This run uses the ASAP7 PDK with modified .lib files. The gates' delay, capacitance and power values were changed, so the results differ from those of the original ASAP7. The other PDK files (.lef, .gds, wire RC) are unchanged.

<file path="src/rtl/la_pkg.sv">
// Shared definitions for the logic-analyzer capture controller: FSM encoding and
// datapath counter geometry.
package la_pkg;
    localparam int LA_DEPTH = 32;
    localparam int LA_CNT_W = 5;

    typedef enum logic [2:0] {
        LA_INIT    = 3'd0,
        LA_IDLE    = 3'd1,
        LA_ARMED   = 3'd2,
        LA_CAPTURE = 3'd3,
        LA_LATCH   = 3'd4,
        LA_DONE    = 3'd5
    } la_state_e;
endpackage

</file>
<file path="src/rtl/la_trig_match.sv">
// Registers the probed bus and compares it against a masked trigger pattern.
// Kept separate so several stages can be chained for sequenced triggers.
module la_trig_match #(
    parameter int DATA_W = 32
) (
    input  logic              clk_i,
    input  logic              reset_i,
    input  logic [DATA_W-1:0] sig_in_i,
    input  logic [DATA_W-1:0] trig_mask_i,
    input  logic [DATA_W-1:0] trig_pat_i,
    output logic [DATA_W-1:0] sample_o,
    output logic              match_o
);
    logic [DATA_W-1:0] sample_q;
    logic [DATA_W-1:0] miss;

    always_ff @(posedge clk_i) begin
        if (reset_i) begin
            sample_q <= '0;
        end else begin
            sample_q <= sig_in_i;
        end
    end

    // A bit only disqualifies the match when it is masked in and differs.
    for (genvar gi = 0; gi < DATA_W; gi++) begin : g_miss
        assign miss[gi] = (sample_q[gi] ^ trig_pat_i[gi]) & trig_mask_i[gi];
    end

    assign match_o  = ~|miss;
    assign sample_o = sample_q;
endmodule

</file>
<file path="src/rtl/la_capture_ctrl.sv">
// Trigger/capture controller: arms on START, waits for a masked match, then streams
// MAX_SAMPLES words to the datapath RAM and pulses STS_CE to latch the count.
module la_capture_ctrl
    import la_pkg::*;
#(
    parameter int DATA_W      = 32,
    parameter int MAX_SAMPLES = 31
) (
    input  logic              clk_i,
    input  logic              reset_i,
    input  logic              start_i,
    input  logic              abort_i,
    input  logic [DATA_W-1:0] sig_in_i,
    input  logic [DATA_W-1:0] trig_mask_i,
    input  logic [DATA_W-1:0] trig_pat_i,
    output logic [DATA_W-1:0] din_ram_o,
    output logic              la_we_o,
    output logic              sts_ce_o,
    output logic              busy_o,
    output logic              done_o,
    output logic              trig_seen_o
);
    localparam logic [LA_CNT_W-1:0] MAX_CNT = LA_CNT_W'(MAX_SAMPLES);

    la_state_e             state_q, state_d;
    logic [LA_CNT_W-1:0]   cnt_q, cnt_d;
    logic [DATA_W-1:0]     din_ram_q;
    logic                  la_we_q, la_we_d;
    logic                  sts_ce_q, sts_ce_d;
    logic                  busy_q, busy_d;
    logic                  done_q, done_d;
    logic                  trig_seen_q, trig_seen_d;
    logic [DATA_W-1:0]     sample;
    logic                  match;

    la_trig_match #(.DATA_W(DATA_W)) u_trig (
        .clk_i       (clk_i),
        .reset_i     (reset_i),
        .sig_in_i    (sig_in_i),
        .trig_mask_i (trig_mask_i),
        .trig_pat_i  (trig_pat_i),
        .sample_o    (sample),
        .match_o     (match)
    );

    always_ff @(posedge clk_i) begin
        if (reset_i) begin
            state_q     <= LA_INIT;
            cnt_q       <= '0;
            din_ram_q   <= '0;
            la_we_q     <= 1'b0;
            sts_ce_q    <= 1'b0;
            busy_q      <= 1'b0;
            done_q      <= 1'b0;
            trig_seen_q <= 1'b0;
        end else begin
            state_q     <= state_d;
            cnt_q       <= cnt_d;
            din_ram_q   <= sample;
            la_we_q     <= la_we_d;
            sts_ce_q    <= sts_ce_d;
            busy_q      <= busy_d;
            done_q      <= done_d;
            trig_seen_q <= trig_seen_d;
        end
    end

    always_comb begin
        state_d = state_q;
        case (state_q)
            LA_INIT:    state_d = LA_IDLE;
            LA_IDLE:    if (start_i) state_d = LA_ARMED;
            LA_ARMED: begin
                if (abort_i)    state_d = LA_IDLE;
                else if (match) state_d = LA_CAPTURE;
            end
            LA_CAPTURE: if (abort_i || cnt_q >= MAX_CNT) state_d = LA_LATCH;
            LA_LATCH:   state_d = LA_DONE;
            LA_DONE:    if (start_i) state_d = LA_ARMED;
            default:    state_d = LA_INIT;
        endcase
    end

    // The triggering sample lands in din_ram_q on the same edge that raises la_we,
    // so it becomes RAM word 0 and cnt starts at 1.
    always_comb begin
        la_we_d     = 1'b0;
        sts_ce_d    = 1'b0;
        cnt_d       = cnt_q;
        trig_seen_d = trig_seen_q;
        case (state_q)
            LA_INIT: sts_ce_d = 1'b1;
            LA_IDLE, LA_DONE: begin
                if (start_i) begin
                    trig_seen_d = 1'b0;
                    cnt_d       = '0;
                end
            end
            LA_ARMED: begin
                if (!abort_i && match) begin
                    la_we_d     = 1'b1;
                    cnt_d       = LA_CNT_W'(1);
                    trig_seen_d = 1'b1;
                end
            end
            LA_CAPTURE: begin
                if (abort_i || cnt_q >= MAX_CNT) begin
                    sts_ce_d = 1'b1;
                end else begin
                    la_we_d = 1'b1;
                    cnt_d   = cnt_q + LA_CNT_W'(1);
                end
            end
            default: ;
        endcase
        busy_d = (state_d == LA_INIT) || (state_d == LA_ARMED) ||
                 (state_d == LA_CAPTURE) || (state_d == LA_LATCH);
        done_d = (state_d == LA_DONE);
    end

    assign din_ram_o   = din_ram_q;
    assign la_we_o     = la_we_q;
    assign sts_ce_o    = sts_ce_q;
    assign busy_o      = busy_q;
    assign done_o      = done_q;
    assign trig_seen_o = trig_seen_q;
endmodule

</file>
<file path="config.mk">
export PLATFORM = asap7
export DESIGN_NAME = la_capture_ctrl
export DESIGN_NICKNAME = d
export VERILOG_FILES = /design/src/rtl/la_pkg.sv /design/src/rtl/la_trig_match.sv /design/src/rtl/la_capture_ctrl.sv
export SDC_FILE = /design/constraint.sdc
export NUM_CORES = 1
export LEC_CHECK = 0
export BUFFER_PORTS_ARGS = -buffer_cell BUFx2_ASAP7_75t_R
export CORE_UTILIZATION = 35
export CORNER = WC
export DETAILED_ROUTE_END_ITERATION = 7
export SLEW_MARGIN = 20
export SYNTH_ARGS = -nofsm -noshare
export SYNTH_HDL_FRONTEND = slang
export SYNTH_SLANG_ARGS = --single-unit
export WC_NLDM_LIB_FILES = /design/modified/asap7sc7p5t_AO_RVT_SS_nldm_211120.lib /design/modified/asap7sc7p5t_INVBUF_RVT_SS_nldm_220122.lib /design/modified/asap7sc7p5t_OA_RVT_SS_nldm_211120.lib /design/modified/asap7sc7p5t_SIMPLE_RVT_SS_nldm_211120.lib /design/modified/asap7sc7p5t_SEQ_RVT_SS_nldm_220123.lib
</file>
<file path="constraint.sdc">
# times in ps, capacitances in fF
create_clock -name clk_i -period 530 [get_ports clk_i]
set_clock_uncertainty 5 [all_clocks]
set_input_delay 53 -clock clk_i [delete_from_list [all_inputs] [get_ports clk_i]]
set_output_delay 53 -clock clk_i [all_outputs]
set_load 2 [all_outputs]
</file>
<file path="asap7_excerpts/config.mk">
# Excerpt of asap7/config.mk
# A value set with ?= is a default, which the design's own settings replace.
export DONT_USE_CELLS          = *x1p*_ASAP7* *xp*_ASAP7*
export DONT_USE_CELLS          += SDF* ICG*
export IO_PLACER_H             ?= M4
export IO_PLACER_V             ?= M5
export MIN_ROUTING_LAYER       ?= M2
export MIN_CLK_ROUTING_LAYER   ?= M4
export MAX_ROUTING_LAYER       ?= M7
</file>
<file path="asap7_excerpts/tech.lef">
# Excerpt of asap7/lef/asap7_tech_1x_201209.lef
LAYER M2
  TYPE ROUTING ;
  DIRECTION HORIZONTAL ;
  WIDTH 0.018 ;
  PITCH 0.045 0.036 ;
END M2
LAYER M3
  TYPE ROUTING ;
  DIRECTION VERTICAL ;
  PITCH 0.036 ;
  WIDTH 0.018 ;
END M3
LAYER M4
  TYPE ROUTING ;
  DIRECTION HORIZONTAL ;
  PITCH 0.048 ;
  WIDTH 0.024 ;
END M4
LAYER M5
  TYPE ROUTING ;
  DIRECTION VERTICAL ;
  PITCH 0.048 ;
  WIDTH 0.024 ;
END M5
LAYER M6
  TYPE ROUTING ;
  DIRECTION HORIZONTAL ;
  PITCH 0.064 ;
  WIDTH 0.032 ;
END M6
LAYER M7
  TYPE ROUTING ;
  DIRECTION VERTICAL ;
  PITCH 0.064 ;
  WIDTH 0.032 ;
  TYPE ROUTING ;
  DIRECTION VERTICAL ;
END M7
# Excerpt of asap7/lef/asap7sc7p5t_28_R_1x_220121a.lef
SITE asap7sc7p5t
  CLASS CORE ;
  SIZE 0.054 BY 0.270 ;
END asap7sc7p5t
</file>
<file path="asap7_excerpts/setRC.tcl">
# Excerpt of asap7/setRC.tcl
# kohm/um and fF/um, for estimates until the routed wires are extracted.
set_layer_rc -layer M2 -resistance 4.62311E-02 -capacitance 1.84542E-01
set_layer_rc -layer M3 -resistance 3.63251E-02 -capacitance 1.53955E-01
set_layer_rc -layer M4 -resistance 2.03083E-02 -capacitance 1.89434E-01
set_layer_rc -layer M5 -resistance 1.93005E-02 -capacitance 1.71593E-01
set_layer_rc -layer M6 -resistance 1.18619E-02 -capacitance 1.76146E-01
set_layer_rc -layer M7 -resistance 1.25311E-02 -capacitance 1.47030E-01
set_wire_rc -signal -resistance 3.23151E-02 -capacitance 1.73323E-01
set_wire_rc -clock -resistance 5.13971E-02 -capacitance 1.44549E-01
</file>
<file path="asap7_excerpts/modified/cells.lib">
/* Modified .lib (not the original ASAP7 values) */
/* Excerpt of the modified library that the flow read. Cells: for some kinds of gate, the type with
   the most total area after synthesis of the first run. It also covers part of the worst setup path
   after synthesis of the first run. Delay tables are given for some arcs of that path, cut to the
   rows and columns near its slews and loads. Of an arc's conditions, only those that set its delay
   on the path are kept. Further tables are examples, with their first few index points only. All
   files have the units and conditions of the first. Other cells, attributes and tables are omitted.
   */
/* /design/modified/asap7sc7p5t_AO_RVT_SS_nldm_211120.lib (modified) */
library (asap7sc7p5t_AO_RVT_SS_nldm_211120) {
  delay_model : table_lookup;
  capacitive_load_unit (1,ff);
  leakage_power_unit : "1pW";
  time_unit : "1ps";
  voltage_unit : "1V";
  nom_voltage : 0.63;
  lu_table_template (delay_template_7x7_x1) {
    variable_1 : input_net_transition;
    variable_2 : total_output_net_capacitance;
  }
  cell (AO21x2_ASAP7_75t_R) {
    area : 0.10206;
    pin (Y) {
      direction : output;
      function : "(A1 * A2) + (B)";
      max_capacitance : 92.16;
      timing () {
        related_pin : "A2";
        timing_sense : positive_unate;
        timing_type : combinational;
        cell_fall (delay_template_7x7_x1) {
          index_1 ("10, 20, 40");
          index_2 ("1.44, 2.88");
          values ( \
            "37.4576, 42.7866", \
            "40.2193, 45.5639", \
            "46.4869, 51.8058" \
          );
        }
      }
    }
    pin (A1) {
      direction : input;
      capacitance : 0.386215;
    }
    pin (A2) {
      direction : input;
      capacitance : 0.397265;
    }
    pin (B) {
      direction : input;
      capacitance : 0.397716;
    }
  }
  cell (AO22x1_ASAP7_75t_R) {
    area : 0.13122;
    leakage_power () {
      value : 1404.41;
    }
    pin (Y) {
      direction : output;
      function : "(A1 * A2) + (B1 * B2)";
      max_capacitance : 46.08;
      timing () {
        related_pin : "B1";
        timing_sense : positive_unate;
        timing_type : combinational;
        when : "(!A1 * A2 * B2)";
        cell_fall (delay_template_7x7_x1) {
          index_1 ("10, 20");
          index_2 ("0.72, 1.44");
          values ( \
            "38.992, 44.0958", \
            "41.8731, 46.9968" \
          );
        }
      }
    }
    pin (A1) {
      direction : input;
      capacitance : 0.260561;
    }
    pin (A2) {
      direction : input;
      capacitance : 0.285509;
    }
    pin (B1) {
      direction : input;
      capacitance : 0.277358;
    }
    pin (B2) {
      direction : input;
      capacitance : 0.296536;
    }
  }
}
/* /design/modified/asap7sc7p5t_INVBUF_RVT_SS_nldm_220122.lib (modified) */
library (asap7sc7p5t_INVBUF_RVT_SS_nldm_211120) {
  lu_table_template (delay_template_7x7_x1) {
    variable_1 : input_net_transition;
    variable_2 : total_output_net_capacitance;
  }
  cell (BUFx2_ASAP7_75t_R) {
    area : 0.0729;
    leakage_power () {
      value : 1489.86;
    }
    pin (Y) {
      direction : output;
      function : "A";
      max_capacitance : 92.16;
    }
    pin (A) {
      direction : input;
      capacitance : 0.48624;
    }
  }
  cell (BUFx3_ASAP7_75t_R) {
    area : 0.08748;
    pin (Y) {
      direction : output;
      function : "A";
      max_capacitance : 92.16;
      timing () {
        related_pin : "A";
        timing_sense : positive_unate;
        timing_type : combinational;
        cell_fall (delay_template_7x7_x1) {
          index_1 ("10, 20");
          index_2 ("1.44, 2.88, 5.76");
          values ( \
            "25.3747, 28.6258, 34.0404", \
            "28.8829, 32.1372, 37.5652" \
          );
        }
      }
    }
    pin (A) {
      direction : input;
      capacitance : 0.564199;
    }
  }
  cell (INVx1_ASAP7_75t_R) {
    area : 0.04374;
    leakage_power () {
      value : 403.08;
    }
    pin (Y) {
      direction : output;
      function : "!A";
      max_capacitance : 46.08;
      timing () {
        related_pin : "A";
        timing_sense : negative_unate;
        timing_type : combinational;
        cell_rise (delay_template_7x7_x1) {
          index_1 ("5, 10");
          index_2 ("0.72, 1.44");
          values ( \
            "11.4264, 16.8168", \
            "13.4613, 18.8889" \
          );
        }
      }
    }
    pin (A) {
      direction : input;
      capacitance : 0.439862;
    }
  }
}
/* /design/modified/asap7sc7p5t_OA_RVT_SS_nldm_211120.lib (modified) */
library (asap7sc7p5t_OA_RVT_SS_nldm_211120) {
  lu_table_template (delay_template_7x7_x1) {
    variable_1 : input_net_transition;
    variable_2 : total_output_net_capacitance;
  }
  cell (OA211x2_ASAP7_75t_R) {
    area : 0.11664;
    leakage_power () {
      value : 2199.83;
    }
    pin (Y) {
      direction : output;
      function : "(A1 * B * C) + (A2 * B * C)";
      max_capacitance : 92.16;
      timing () {
        related_pin : "A1";
        timing_sense : positive_unate;
        timing_type : combinational;
        cell_rise (delay_template_7x7_x1) {
          index_1 ("5, 10, 20");
          index_2 ("1.44, 2.88");
          values ( \
            "49.1841, 57.6659", \
            "50.9878, 59.4489", \
            "54.8375, 63.3233" \
          );
        }
      }
    }
    pin (A1) {
      direction : input;
      capacitance : 0.493245;
    }
    pin (A2) {
      direction : input;
      capacitance : 0.524729;
    }
    pin (B) {
      direction : input;
      capacitance : 0.397787;
    }
    pin (C) {
      direction : input;
      capacitance : 0.40892;
    }
  }
}
/* /design/modified/asap7sc7p5t_SIMPLE_RVT_SS_nldm_211120.lib (modified) */
library (asap7sc7p5t_SIMPLE_RVT_SS_nldm_211120) {
  lu_table_template (delay_template_7x7_x1) {
    variable_1 : input_net_transition;
    variable_2 : total_output_net_capacitance;
  }
  power_lut_template (power_template_7x7_x1) {
    variable_1 : input_transition_time;
    variable_2 : total_output_net_capacitance;
  }
  cell (AND2x2_ASAP7_75t_R) {
    area : 0.08748;
    leakage_power () {
      value : 2122.95;
    }
    pin (Y) {
      direction : output;
      function : "(A * B)";
      max_capacitance : 92.16;
      timing () {
        related_pin : "A";
        timing_sense : positive_unate;
        timing_type : combinational;
        cell_rise (delay_template_7x7_x1) {
          index_1 ("5, 10, 20");
          index_2 ("1.44, 2.88, 5.76");
          values ( \
            "34.2812, 41.155, 53.2618", \
            "36.0088, 42.8791, 54.9944", \
            "39.1823, 46.0313, 58.1428" \
          );
        }
      }
    }
    pin (A) {
      direction : input;
      capacitance : 0.322197;
    }
    pin (B) {
      direction : input;
      capacitance : 0.353079;
    }
  }
  cell (NAND2x1_ASAP7_75t_R) {
    area : 0.08748;
    leakage_power () {
      value : 693.532;
    }
    pin (Y) {
      direction : output;
      function : "(!A) + (!B)";
      max_capacitance : 46.08;
      timing () {
        related_pin : "A";
        timing_sense : negative_unate;
        timing_type : combinational;
        cell_rise (delay_template_7x7_x1) {
          index_1 ("5, 10");
          index_2 ("0.72, 1.44, 2.88");
          values ( \
            "20.2289, 26.6432, 39.2016", \
            "22.4509, 28.9203, 41.5308" \
          );
        }
      }
    }
    pin (A) {
      direction : input;
      capacitance : 0.924899;
    }
    pin (B) {
      direction : input;
      capacitance : 0.924444;
    }
  }
  cell (NOR2x1_ASAP7_75t_R) {
    area : 0.08748;
    leakage_power () {
      value : 1217.28;
    }
    pin (Y) {
      direction : output;
      function : "(!A * !B)";
      max_capacitance : 46.08;
      timing () {
        related_pin : "A";
        timing_sense : negative_unate;
        timing_type : combinational;
        cell_rise (delay_template_7x7_x1) {
          index_1 ("5, 10");
          index_2 ("0.72, 1.44");
          values ( \
            "13.108, 17.4791", \
            "14.6422, 19.0457" \
          );
        }
      }
      internal_power () {
        related_pin : "B";
        rise_power (power_template_7x7_x1) {
          index_1 ("5, 10, 20");
          index_2 ("0.72, 1.44, 2.88");
          values ( \
            "0.236363, 0.239803, 0.241692", \
            "0.230026, 0.234152, 0.237604", \
            "0.224913, 0.22827, 0.233424" \
          );
        }
      }
    }
    pin (A) {
      direction : input;
      capacitance : 0.799174;
    }
    pin (B) {
      direction : input;
      capacitance : 0.812306;
    }
  }
  cell (OR4x1_ASAP7_75t_R) {
    area : 0.10206;
    leakage_power () {
      value : 878.008;
    }
    pin (Y) {
      direction : output;
      function : "(A) + (B) + (C) + (D)";
      max_capacitance : 46.08;
      timing () {
        related_pin : "D";
        timing_sense : positive_unate;
        timing_type : combinational;
        cell_fall (delay_template_7x7_x1) {
          index_1 ("10, 20");
          index_2 ("0.72, 1.44");
          values ( \
            "60.2265, 66.7886", \
            "62.0932, 68.6638" \
          );
        }
      }
    }
    pin (A) {
      direction : input;
      capacitance : 0.426571;
    }
    pin (B) {
      direction : input;
      capacitance : 0.392608;
    }
    pin (C) {
      direction : input;
      capacitance : 0.389507;
    }
    pin (D) {
      direction : input;
      capacitance : 0.404208;
    }
  }
  cell (XNOR2x1_ASAP7_75t_R) {
    area : 0.17496;
    leakage_power () {
      value : 2293.3;
    }
    pin (Y) {
      direction : output;
      function : "(A * B) + (!A * !B)";
      max_capacitance : 46.08;
      timing () {
        related_pin : "A";
        timing_sense : positive_unate;
        timing_type : combinational;
        when : "B";
        cell_fall (delay_template_7x7_x1) {
          index_1 ("40, 80");
          index_2 ("0.72, 1.44");
          values ( \
            "34.1798, 37.4563", \
            "42.4101, 45.898" \
          );
        }
      }
      internal_power () {
        related_pin : "B";
        when : "!A";
        rise_power (power_template_7x7_x1) {
          index_1 ("5, 10");
          index_2 ("0.72, 1.44");
          values ( \
            "0.220349, 0.22114", \
            "0.21788, 0.21864" \
          );
        }
      }
    }
    pin (A) {
      direction : input;
      capacitance : 1.23986;
    }
    pin (B) {
      direction : input;
      capacitance : 1.24771;
    }
  }
}
/* /design/modified/asap7sc7p5t_SEQ_RVT_SS_nldm_220123.lib (modified) */
library (asap7sc7p5t_SEQ_RVT_SS_nldm_220123) {
  lu_table_template (delay_template_7x7) {
    variable_1 : input_net_transition;
    variable_2 : total_output_net_capacitance;
  }
  power_lut_template (passive_power_template_7x1) {
    variable_1 : input_transition_time;
  }
  cell (DFFHQNx1_ASAP7_75t_R) {
    area : 0.2916;
    leakage_power () {
      value : 2077.84;
    }
    pin (QN) {
      direction : output;
      function : "IQN";
      max_capacitance : 46.08;
      timing () {
        related_pin : "CLK";
        timing_sense : non_unate;
        timing_type : rising_edge;
        cell_fall (delay_template_7x7) {
          index_1 ("5, 10");
          index_2 ("1.44, 2.88, 5.76");
          values ( \
            "75.7065, 88.5228, 107.182", \
            "77.4789, 90.3081, 108.972" \
          );
        }
      }
    }
    pin (CLK) {
      direction : input;
      capacitance : 0.312647;
      internal_power () {
        when : "(!D * !QN)";
        fall_power (passive_power_template_7x1) {
          index_1 ("5, 10, 20");
          values ( \
            "0.451302, 0.449199, 0.445102" \
          );
        }
      }
    }
    pin (D) {
      direction : input;
      capacitance : 0.367308;
    }
    ff (IQN,IQNN) {
      clocked_on : "CLK";
      next_state : "!D";
    }
  }
}
</file>
# results with the modified .lib
* Cells and area after synthesis of the first run, for the excerpt's cell types
** Instances and area
- DFFHQNx1 :: number 77, area of all instances 22.453 um2
- XNOR2x1 :: number 20, area of all instances 3.499 um2
- NOR2x1 :: number 36, area of all instances 3.149 um2
- AND2x2 :: number 34, area of all instances 2.974 um2
- INVx1 :: number 47, area of all instances 2.056 um2
- AO22x1 :: number 13, area of all instances 1.706 um2
- BUFx2 :: number 11, area of all instances 0.802 um2
- OR4x1 :: number 6, area of all instances 0.612 um2
- BUFx3 :: number 3, area of all instances 0.262 um2
- OA211x2 :: number 2, area of all instances 0.233 um2
- AO21x2 :: number 2, area of all instances 0.204 um2
- NAND2x1 :: number 2, area of all instances 0.175 um2
- other types (19) :: number 52, area of all instances 6.269 um2
- total :: number 305, area of all instances 44.396 um2

* Cell delays on the worst setup path before layout of the first run
No wires, ideal clock.
** Start of the path
- Path kind :: reg2reg
- Launch clock arrival :: 0.0 ps
** Arcs
- DFFHQNx1 :: arc CLK -> QN, edges rise -> fall, input transition 0.0 ps, load capacitance 2.04 fF, arc delay 79.3 ps, output arrival 79.3 ps
- XNOR2x1 :: arc A -> Y, edges fall -> fall, input transition 45.4 ps, load capacitance 0.27 fF, arc delay 33.2 ps, output arrival 112.5 ps
- AO22x1 :: arc B1 -> Y, edges fall -> fall, input transition 14.4 ps, load capacitance 0.40 fF, arc delay 38.0 ps, output arrival 150.5 ps
- OR4x1 :: arc D -> Y, edges fall -> fall, input transition 14.8 ps, load capacitance 0.40 fF, arc delay 58.2 ps, output arrival 208.7 ps
- OR4x1 :: arc D -> Y, edges fall -> fall, input transition 19.8 ps, load capacitance 1.16 fF, arc delay 66.1 ps, output arrival 274.8 ps
- OR3x1 :: arc C -> Y, edges fall -> fall, input transition 28.2 ps, load capacitance 0.92 fF, arc delay 51.3 ps, output arrival 326.1 ps
- AO21x2 :: arc A2 -> Y, edges fall -> fall, input transition 21.8 ps, load capacitance 2.24 fF, arc delay 43.7 ps, output arrival 369.9 ps
- AO32x1 :: arc A3 -> Y, edges fall -> fall, input transition 22.2 ps, load capacitance 0.56 fF, arc delay 48.4 ps, output arrival 418.2 ps
- BUFx3 :: arc A -> Y, edges fall -> fall, input transition 17.3 ps, load capacitance 0.36 fF, arc delay 25.5 ps, output arrival 443.7 ps
** End of the path
- Arrival :: 443.7 ps
- Data required time :: 517.1 ps
- Setup slack :: 73.4 ps

# results with the modified .lib
==> results of run 1 <==
## power by group
part           leakage [nW]  switching [mW]  internal, mW
combinational           358          0.0141        0.0272
clock                  25.1          0.0361        0.0555
sequential              140         0.00345         0.140
## cell usage after synthesis, types with 2 or more instances
| library cell | instances | area share (%) |
|---|---|---|
| XNOR2x1 | 20 | 7.9 |
| AND3x1 | 4 | 0.79 |
| AND2x2 | 34 | 6.7 |
| AO22x2 | 2 | 0.66 |
| INVx2 | 2 | 0.26 |
| OR4x1 | 6 | 1.4 |
| XNOR2x2 | 12 | 4.3 |
| AO22x1 | 13 | 3.8 |
| BUFx3 | 3 | 0.59 |
| AO221x1 | 2 | 0.66 |
| AO21x1 | 6 | 1.2 |
| AO21x2 | 2 | 0.46 |
| AOI21x1 | 4 | 1.1 |
| NAND2x1 | 2 | 0.39 |
| OAI21x1 | 2 | 0.53 |
| OR2x2 | 2 | 0.39 |
| AO32x1 | 3 | 0.79 |
| NOR2x1 | 36 | 7.1 |
| INVx1 | 47 | 4.6 |
| DFFHQNx1 | 77 | 51 |
| BUFx2 | 11 | 1.8 |
| OA211x2 | 2 | 0.53 |
| OR3x1 | 5 | 0.99 |
## metrics by stage
step	power, mW	utilization (%)	cells	hold WS (ps)
4_1_cts	0.280	48.0	557	15.7
5_1_grt	0.287	48.0	557	9.26
6_report	0.277	48.0	557	19.0
2_1_floorplan	0.170	-	305	62.6
3_3_place_gp	0.187	44.6	509	74.0
3_5_place_dp	0.187	44.6	509	74.5
## logic make-up (layout without fill, tap and decap cells)
family / after synthesis / after routing / synth area share, %
compound gates: 38 / 38 / 10.3
xor+xnor: 32 / 32 / 12.2
buf+inv: 65 / 235 / 8.08
flops: 77 / 77 / 50.6
simple gates: 93 / 93 / 18.8
## per-layer routing
metal | vias to the layer above | track usage (%) | part of all wire [%]
M6 | 0 | 0 | 0
M3 | 202 | 12.6 | 46
M5 | 0 | 5.31 | 12
M4 | 106 | 3.53 | 8.6
M2 | 1404 | 11.4 | 33
M1 | 1246 | - | -
M7 | - | 0 | 0
## worst min-delay path by stage
stage	from	end	slack, ps	depth (start not counted)
after global routing	sig_in_i[29]	u_trig.sample_o[29]	9	3
after detailed placement	u_trig.sample_o[2]	din_ram_o[2]	74	1
after CTS	sig_in_i[15]	u_trig.sample_o[15]	16	3
final	sig_in_i[15]	u_trig.sample_o[15]	19	3
after global placement	u_trig.sample_o[2]	din_ram_o[2]	74	1
after floorplan	sig_in_i[0]	u_trig.sample_o[0]	63	1
## layout by cell type (no fill, tap or decap), types with 4 or more instances in the layout
cell type	count
BUFx2	168
DFFHQNx1	77
INVx1	47
NOR2x1	36
AND2x2	34
XNOR2x1	20
AO22x1	13
XNOR2x2	12
BUFx4	9
OR4x1	6
AO21x1	6
OR3x1	5
AOI21x1	4
AND3x1	4
BUFx3	4
## worst min-delay path, delay by kind of cell
family / cells / cell delay [ps]
buffers and inverters: 2 / 46
AND/OR/NAND/NOR: 1 / 32
## flip-flops by register name, indices dropped and copies added (netlist names)
name,cells
sts_ce_o,1
la_we_o,1
busy_o,1
cnt_q,5
din_ram_o,32
state_q,3
trig_seen_o,1
u_trig.sample_o,32
done_o,1
## layout make-up
class                      instances  area [µm²]  share of cell area (%)
multi-input combinational        163        18.4                    30.8
clock buffer                      13        1.62                    2.71
inverter                          50        2.26                    3.79
clock inverter                     3       0.248                   0.415
timing repair buffer             169        12.3                    20.7
tap                               82        2.39                    4.01
sequential                        77        22.5                    37.6
## timing repair
item | in CTS | in global routing
hold endpoints to repair | 32 | 0
resized for setup | 0 | 0
setup endpoints to repair | 0 | 0
setup buffers | 0 | 0
hold buffers | 32 | 0
==> results by group, run 1 <==
Place
  – IO buf count: 136
  – Worst slack, placed: 61.7 ps
  – Final Wtd Congestion: 0.560
  – Cell Area, Placed: 55.5 µm²
  – Detailed placement HPWL: 746 µm

Route
  – Post-route ant nets: 0
  – Final WL: 912 µm
  – Drt via density: 5.31
  – Via Count: 2958
  – M2 Wirelength: 302 µm
  – Pre-Repair DR Iteration Count: 4
  – DR WL/cell: 1.64 µm
  – Starting DRT DRC Count: 69
  – M3 WL: 418 µm
  – DRC errors left: 0
  – M4 Wirelength: 78 µm

Worst setup path
  – Delay-heaviest family, CP: simple AND/OR/NAND/NOR gates
  – WP depth: 7
  – Slowest cell on crit path: DFFHQNx1
  – Crit. End Element: flop
  – Crit path from: u_trig.sample_o[18]
  – Register-to-Register Path Depth: 7
  – Crit path cell chain: XNOR2x1, AO22x1, OR4x1, OR4x1, OR3x1, OA211x2, AOI211x1
  – Max stage delay on crit path: 91 ps
  – Nature of the critical path startpoint: flop
  – Kind of critical path: flop to flop
  – Crit path DAT: 527 ps
  – Endpoint of the worst-slack reg-to-reg timing path: cnt_q[0]
  – Critical Path End: cnt_q[0]
  – Max FO, Critical Path: 3
  – WP data required: 584 ps
  – Crit path top cell by count: OR4x1
  – WP buf/inv: 0
  – Reg2reg start: u_trig.sample_o[18]
  – Flop2flop setup slack: 57 ps

Logic synthesis
  – Ys Warns: 1
  – Syn Inst Count: 305
  – Synthesized area: 44.4 µm²
  – Synth cell types: 31
  – Top_reg_cell synth: DFFHQNx1
  – Mapped Nets: 405
  – Sequential area share after synthesis: 50.6%
  – Syn Area/Cell: 0.146 µm²
  – Seq cells post-synth: 77
  – Post-synthesis async set-or-reset flop share: 0%

Timing
  – Setup ws final: 57.1 ps
  – Slew Limit Headroom: 37.4%
  – Fmax: 2110 MHz
  – RSZ-0062 raised after global routing: no
  – Worst-Margin Slew: 200 ps
  – Setup violators final: 0
  – Endpoints failing hold: 0
  – TNS Setup: 0 ps
  – Tmin final: 473 ps
  – Max Slew Vio Count: 0
  – Final Cycle Share: 89.2%

Floorplanning
  – Die Span Y: 13.3 µm
  – Core box area: 124 µm²
  – Cell Rows: 41
  – Die X: 13.3 µm
  – I/O Pins: 137
  – Starting Density: 35.7%
  – Die area: 176 µm²

Clock network
  – Htree depth: 3
  – Inserted Clock Buffers: 9
  – Clk root buf: BUFx4
  – Worst-case clock buffer depth: 2
  – CTS clk-pin slew, worst paths: 29 ps
  – CTS sink count: 77
  – Worst skew pair latency: 85 ps
  – TritonCTS clock tree: done

Finish
  – Post-route cell area: 59.7 µm²
  – Nets@finish: 570
  – Fill cells: 663
  – P&R area growth vs syn: 34.4%
  – Share of layout cells above drive strength 1: 51.6%
  – Ant diodes: 0

Global routing
  – First-pass GRT wire length: 1.42 mm
  – Vias in the first global route: 3125
  – Largest net degree at the start of global routing: 40
  – GRT Total Usage: 6.60%
  – Grt total ovfl: 0

Power and ir drop
  – Power per cell area: 4640 mW/mm²
  – Worst vdd ir: 2580 µV
  – P_leak: 523 nW

Worst hold path
  – Worst Hold Class: input port to flop

Job
  – Max Cap Viol: 0

Status
  – Outcome: completed
Note: power is estimated with default switching activity, not from simulation.
==> inputs of run 2 (changes only) <==
Settings changed: BUFFER_PORTS_ARGS -buffer_cell BUFx2_ASAP7_75t_R to -buffer_cell BUFx3_ASAP7_75t_R.
# results with the modified .lib
==> results by group, run 2 (synthesis gave the netlist of run 1 again) <==
Power and ir drop
  – Switch share: 19.2%
  – Comb power frac: 17.8%
  – Seq pwr share: 54.6%
  – P_sw: 0.0506 mW
  – Clock power frac: 27.6%
  – Power per cell area: 4310 mW/mm²
  – Total power draw: 0.264 mW
  – Worst vdd ir: 2680 µV
  – P_leak: 578 nW
  – Int Pwr: 0.212 mW

Route
  – Post-route ant nets: 0
  – Drt via density: 5.45
  – Via Count: 3022
  – DR WL/cell: 1.68 µm
  – Pre-Repair DR Iteration Count: 2
  – DRC errors left: 0
  – Final WL: 933 µm
  – Starting DRT DRC Count: 59

Clock network
  – CTS sink count: 77
  – Post-CTS setup buffer count: 0
  – CTS clk-pin slew, worst paths: 28 ps
  – CTS hold repair buffers: 32
  – Worst-case clock buffer depth: 2
  – Inserted Clock Buffers: 9
  – TritonCTS clock tree: done
  – Htree depth: 3
  – Cts repair resizes: 0
  – Worst skew pair latency: 82 ps
  – Clk root buf: BUFx4

Finish
  – Commonest cells after routing, fill and taps aside: BUFx3 (139), DFFHQNx1 (77), INVx1 (48)
  – P&R area growth vs syn: 37.7%
  – Fill cells: 605
  – Ant diodes: 0
  – Register Area: 22.5 µm²
  – Fin cells: 555
  – Final Core Density: 49.2%
  – Nets@finish: 570
  – Most common cell after layout, fill and taps aside: BUFx3
  – Share of layout cells above drive strength 1: 51.2%
  – Area of the multi-input gates: 18.4 µm²

Global routing
  – Vias in the first global route: 3107
  – First-pass GRT wire length: 1.45 mm
  – GRT Total Usage: 6.66%
  – Largest net degree at the start of global routing: 40
  – Grt total ovfl: 0

Place
  – IO buf count: 136
  – Final Wtd Congestion: 0.536
  – # placed instances: 509
  – Detailed placement HPWL: 751 µm

Timing
  – Final Cycle Share: 89.2%
  – Setup violators final: 0
  – Endpoints failing hold: 0
  – Fmax: 2110 MHz
  – RSZ-0062 raised after global routing: no
  – TNS Setup: 0 ps
  – Max Slew Vio Count: 0
  – Worst-Margin Slew: 213 ps
  – Tmin final: 473 ps
  – Slew Limit Headroom: 33.5%

Floorplanning
  – Die X: 13.3 µm
  – Die Span Y: 13.3 µm
  – Core box area: 124 µm²
  – I/O Pins: 137
  – Cell Rows: 41
  – Starting Density: 35.7%
  – Die area: 176 µm²

Worst setup path
  – Crit. End Element: flop
  – Kind of critical path: flop to flop
  – Crit path DAT: 523 ps
  – Nature of the critical path startpoint: flop
  – Max FO, Critical Path: 3
  – WP data required: 580 ps
  – Register-to-Register Path Depth: 7

Worst hold path
  – Hold depth: 3
  – Worst Hold Class: input port to flop

Status
  – Outcome: completed

Job
  – Max Cap Viol: 0
-- run 2: cell types whose count changed in the layout (fill, tap and decap cells not counted), sizes merged --
cell  before  now
INV       53   51
-- run 2: power by group through the flow --
stage / sequential [mW] / clock, mW / combinational [mW]
6_report: 0.144 / 0.0728 / 0.0469
3_5_place_dp: 0.148 / 0 / 0.0435
3_3_place_gp: 0.148 / 0 / 0.0435
4_1_cts: 0.144 / 0.0744 / 0.0473
2_1_floorplan: 0.148 / 0 / 0.0221
5_1_grt: 0.144 / 0.0787 / 0.0491
-- run 2: metal layers --
| layer | wire, µm | track usage (%) | part of all wire [%] | vias to the layer above |
|---|---|---|---|---|
| M1 | - | - | - | 1238 |
| M2 | 336 | 12.8 | 36 | 1482 |
| M3 | 417 | 12.4 | 45 | 192 |
| M4 | 67 | 2.32 | 7.2 | 110 |
| M5 | 112 | 5.62 | 12 | 0 |
| M6 | 0 | 0 | 0 | 0 |
| M7 | 0 | 0 | 0 | - |
-- run 2: cell type report --
cell class,instances,area share [%]
well taps,82,3.91
inverters,50,3.70
clock inverters,1,0.0715
clock buffers,13,2.17
repair buffers,169,23.4
multi-input cells,163,30.0
flip-flops and latches,77,36.7
-- run 2: final timing paths --
path | startpoint | to | slack [ps]
worst min-delay path | sig_in_i[15] | u_trig.sample_o[15] | 21
worst max-delay path | u_trig.sample_o[18] | cnt_q[0] | 57
worst min register to register | u_trig.sample_o[23] | din_ram_o[23] | 71
worst max register to register | u_trig.sample_o[18] | cnt_q[0] | 57
-- run 2: stage by stage --
stage	worst slack, ps	hold slack [ps]	area, µm²
3_5_place_dp	59.9	74.6	57.4
3_3_place_gp	70.2	73.5	57.4
2_1_floorplan	73.4	62.6	44.4
6_report	57.2	21.0	61.1
4_1_cts	56.7	18.3	61.1
5_1_grt	41.8	14.6	61.1
-- run 2: critical path, stage by stage, from the launching register on --
cell      delay [ps]
DFFHQNx1          90
XNOR2x1           34
AO22x1            40
OR4x1             61
OR4x1             72
OR3x1             55
OA211x2           66
AOI211x1          22
==> inputs of run 3 (changes only) <==
Settings changed: RECOVER_POWER set to 100.
# results with the modified .lib
==> results by group, run 3 (synthesis gave the netlist of run 1 again) <==
Status
  – Outcome: complete, but fails checks
  – Violated checks: max-slew violations

Global routing
  – GRT Total Usage: 6.66%
  – Grt total ovfl: 0
  – Vias in the first global route: 3107
  – First-pass GRT wire length: 1.45 mm
  – Largest net degree at the start of global routing: 40

Route
  – M4 Wirelength: 71 µm
  – Final WL: 934 µm
  – Drt via density: 5.45
  – Top Metal Used: M5
  – M2 Wirelength: 332 µm
  – DRC errors left: 0
  – Starting DRT DRC Count: 60
  – Post-route ant nets: 0
  – Via Count: 3024
  – M3 WL: 418 µm
  – DR WL/cell: 1.68 µm
  – Pre-Repair DR Iteration Count: 3

Clock network
  – CTS clk-pin slew, worst paths: 28 ps
  – Worst-case clock buffer depth: 2
  – Htree depth: 3
  – Worst skew pair latency: 82 ps
  – TritonCTS clock tree: done
  – Inserted Clock Buffers: 9
  – CTS sink count: 77
  – Clk root buf: BUFx4

Timing
  – Fmax: 2110 MHz
  – Setup violators final: 0
  – RSZ-0062 raised after global routing: no
  – Worst-Margin Slew: 335 ps
  – TNS Setup: 0 ps
  – Tmin final: 475 ps
  – Final Cycle Share: 89.5%
  – Slew Limit Headroom: -4.63%
  – Endpoints failing hold: 0
  – Max Slew Vio Count: 39

Worst setup path
  – Flop2flop setup slack: 55 ps
  – Kind of critical path: flop to flop
  – Endpoint of the worst-slack reg-to-reg timing path: cnt_q[0]
  – Register-to-Register Path Depth: 7
  – Reg2reg start: u_trig.sample_o[18]
  – Max FO, Critical Path: 3
  – Nature of the critical path startpoint: flop
  – Crit. End Element: flop
  – Crit path DAT: 523 ps
  – WP data required: 578 ps

Floorplanning
  – Die X: 13.3 µm
  – Die Span Y: 13.3 µm
  – Core box area: 124 µm²
  – I/O Pins: 137
  – Cell Rows: 41
  – Die area: 176 µm²
  – Starting Density: 35.7%

Finish
  – Nets@finish: 570
  – Most common cell after layout, fill and taps aside: BUFx3
  – Final Core Density: 48.7%
  – Ant diodes: 0
  – Commonest cells after routing, fill and taps aside: BUFx3 (100), DFFHQNx1 (77), BUFx2 (71)
  – P&R area growth vs syn: 36.3%
  – Share of layout cells above drive strength 1: 50.3%

Worst hold path
  – Hold Path End: u_trig.sample_o[15]
  – HP Start: sig_in_i[15]
  – Worst Hold Class: input port to flop
  – Hold depth: 3

Job
  – Max Cap Viol: 0

Power and ir drop
  – Power per cell area: 4340 mW/mm²
  – Worst vdd ir: 2670 µV
  – P_leak: 549 nW
  – Total power draw: 0.262 mW

Place
  – Final Wtd Congestion: 0.536
  – IO buf count: 136
  – Detailed placement HPWL: 751 µm
[run 3: changes by cell type in the layout (fill, tap and decap cells not counted)]
cell    delta
INVx4      -1
BUFx2     +39
AND4x1     +1
AO21x1     +1
BUFx3     -39
AND4x2     -1
AO21x2     -1
INVx2      -1
INVx1      +2
[run 3: worst max path at each step]
stage               slack, ps  depth (start not counted)                start        to
floorplan                  73                          8   u_trig.sample_o[0]  cnt_q[1]
global placement           70                          7   u_trig.sample_o[8]  cnt_q[0]
detailed placement         60                          7  u_trig.sample_o[18]  cnt_q[0]
CTS                        57                          7  u_trig.sample_o[18]  cnt_q[0]
global route               40                          7  u_trig.sample_o[29]  cnt_q[0]
finish                     55                          7  u_trig.sample_o[18]  cnt_q[0]
[run 3: area by class of cell]
cell class | count | area [µm²]
sequential | 77 | 22.5
timing repair buffer | 169 | 13.7
inverter | 50 | 2.20
clock inverter | 1 | 0.0437
clock buffer | 13 | 1.33
fill | 623 | 63.8
multi-input combinational | 163 | 18.3
tap | 82 | 2.39
[run 3: through the flow]
step	hold WS (ps)	std cells	area, µm²	setup WS (ps)
6_report	20.9	555	60.5	55.5
5_1_grt	14.6	555	60.5	39.8
4_1_cts	18.3	555	61.1	56.7
3_5_place_dp	74.6	509	57.4	59.9
3_3_place_gp	73.5	509	57.4	70.2
2_1_floorplan	62.6	305	44.4	73.4
[run 3: critical path: stages, from the launching register on]
cell and delay, ps:
DFFHQNx1 90, XNOR2x1 34, AO22x1 40, OR4x1 61, OR4x1 72, OR3x1 55
OA211x2 66, AOI211x1 22
[run 3: report_power, final]
part	switching, mW	internal, mW
Clock	0.0329	0.0399
Sequential	0.00354	0.140
Combinational	0.0140	0.0313
Total	0.0504	0.211
[run 3: per-layer routing]
metal  GRT usage (%)  vias to the layer above
M7                 0                        -
M1                 -                     1238
M3              12.4                      200
M2              12.8                     1471
M4              2.32                      115
M5              5.62                        0
M6                 0                        0
[run 3: what timing repair did]
action / CTS / global route
gates resized for setup: 0 / 0
hold buffers: 32 / 0
setup buffers: 0 / 0
hold endpoints to repair: 32 / 0
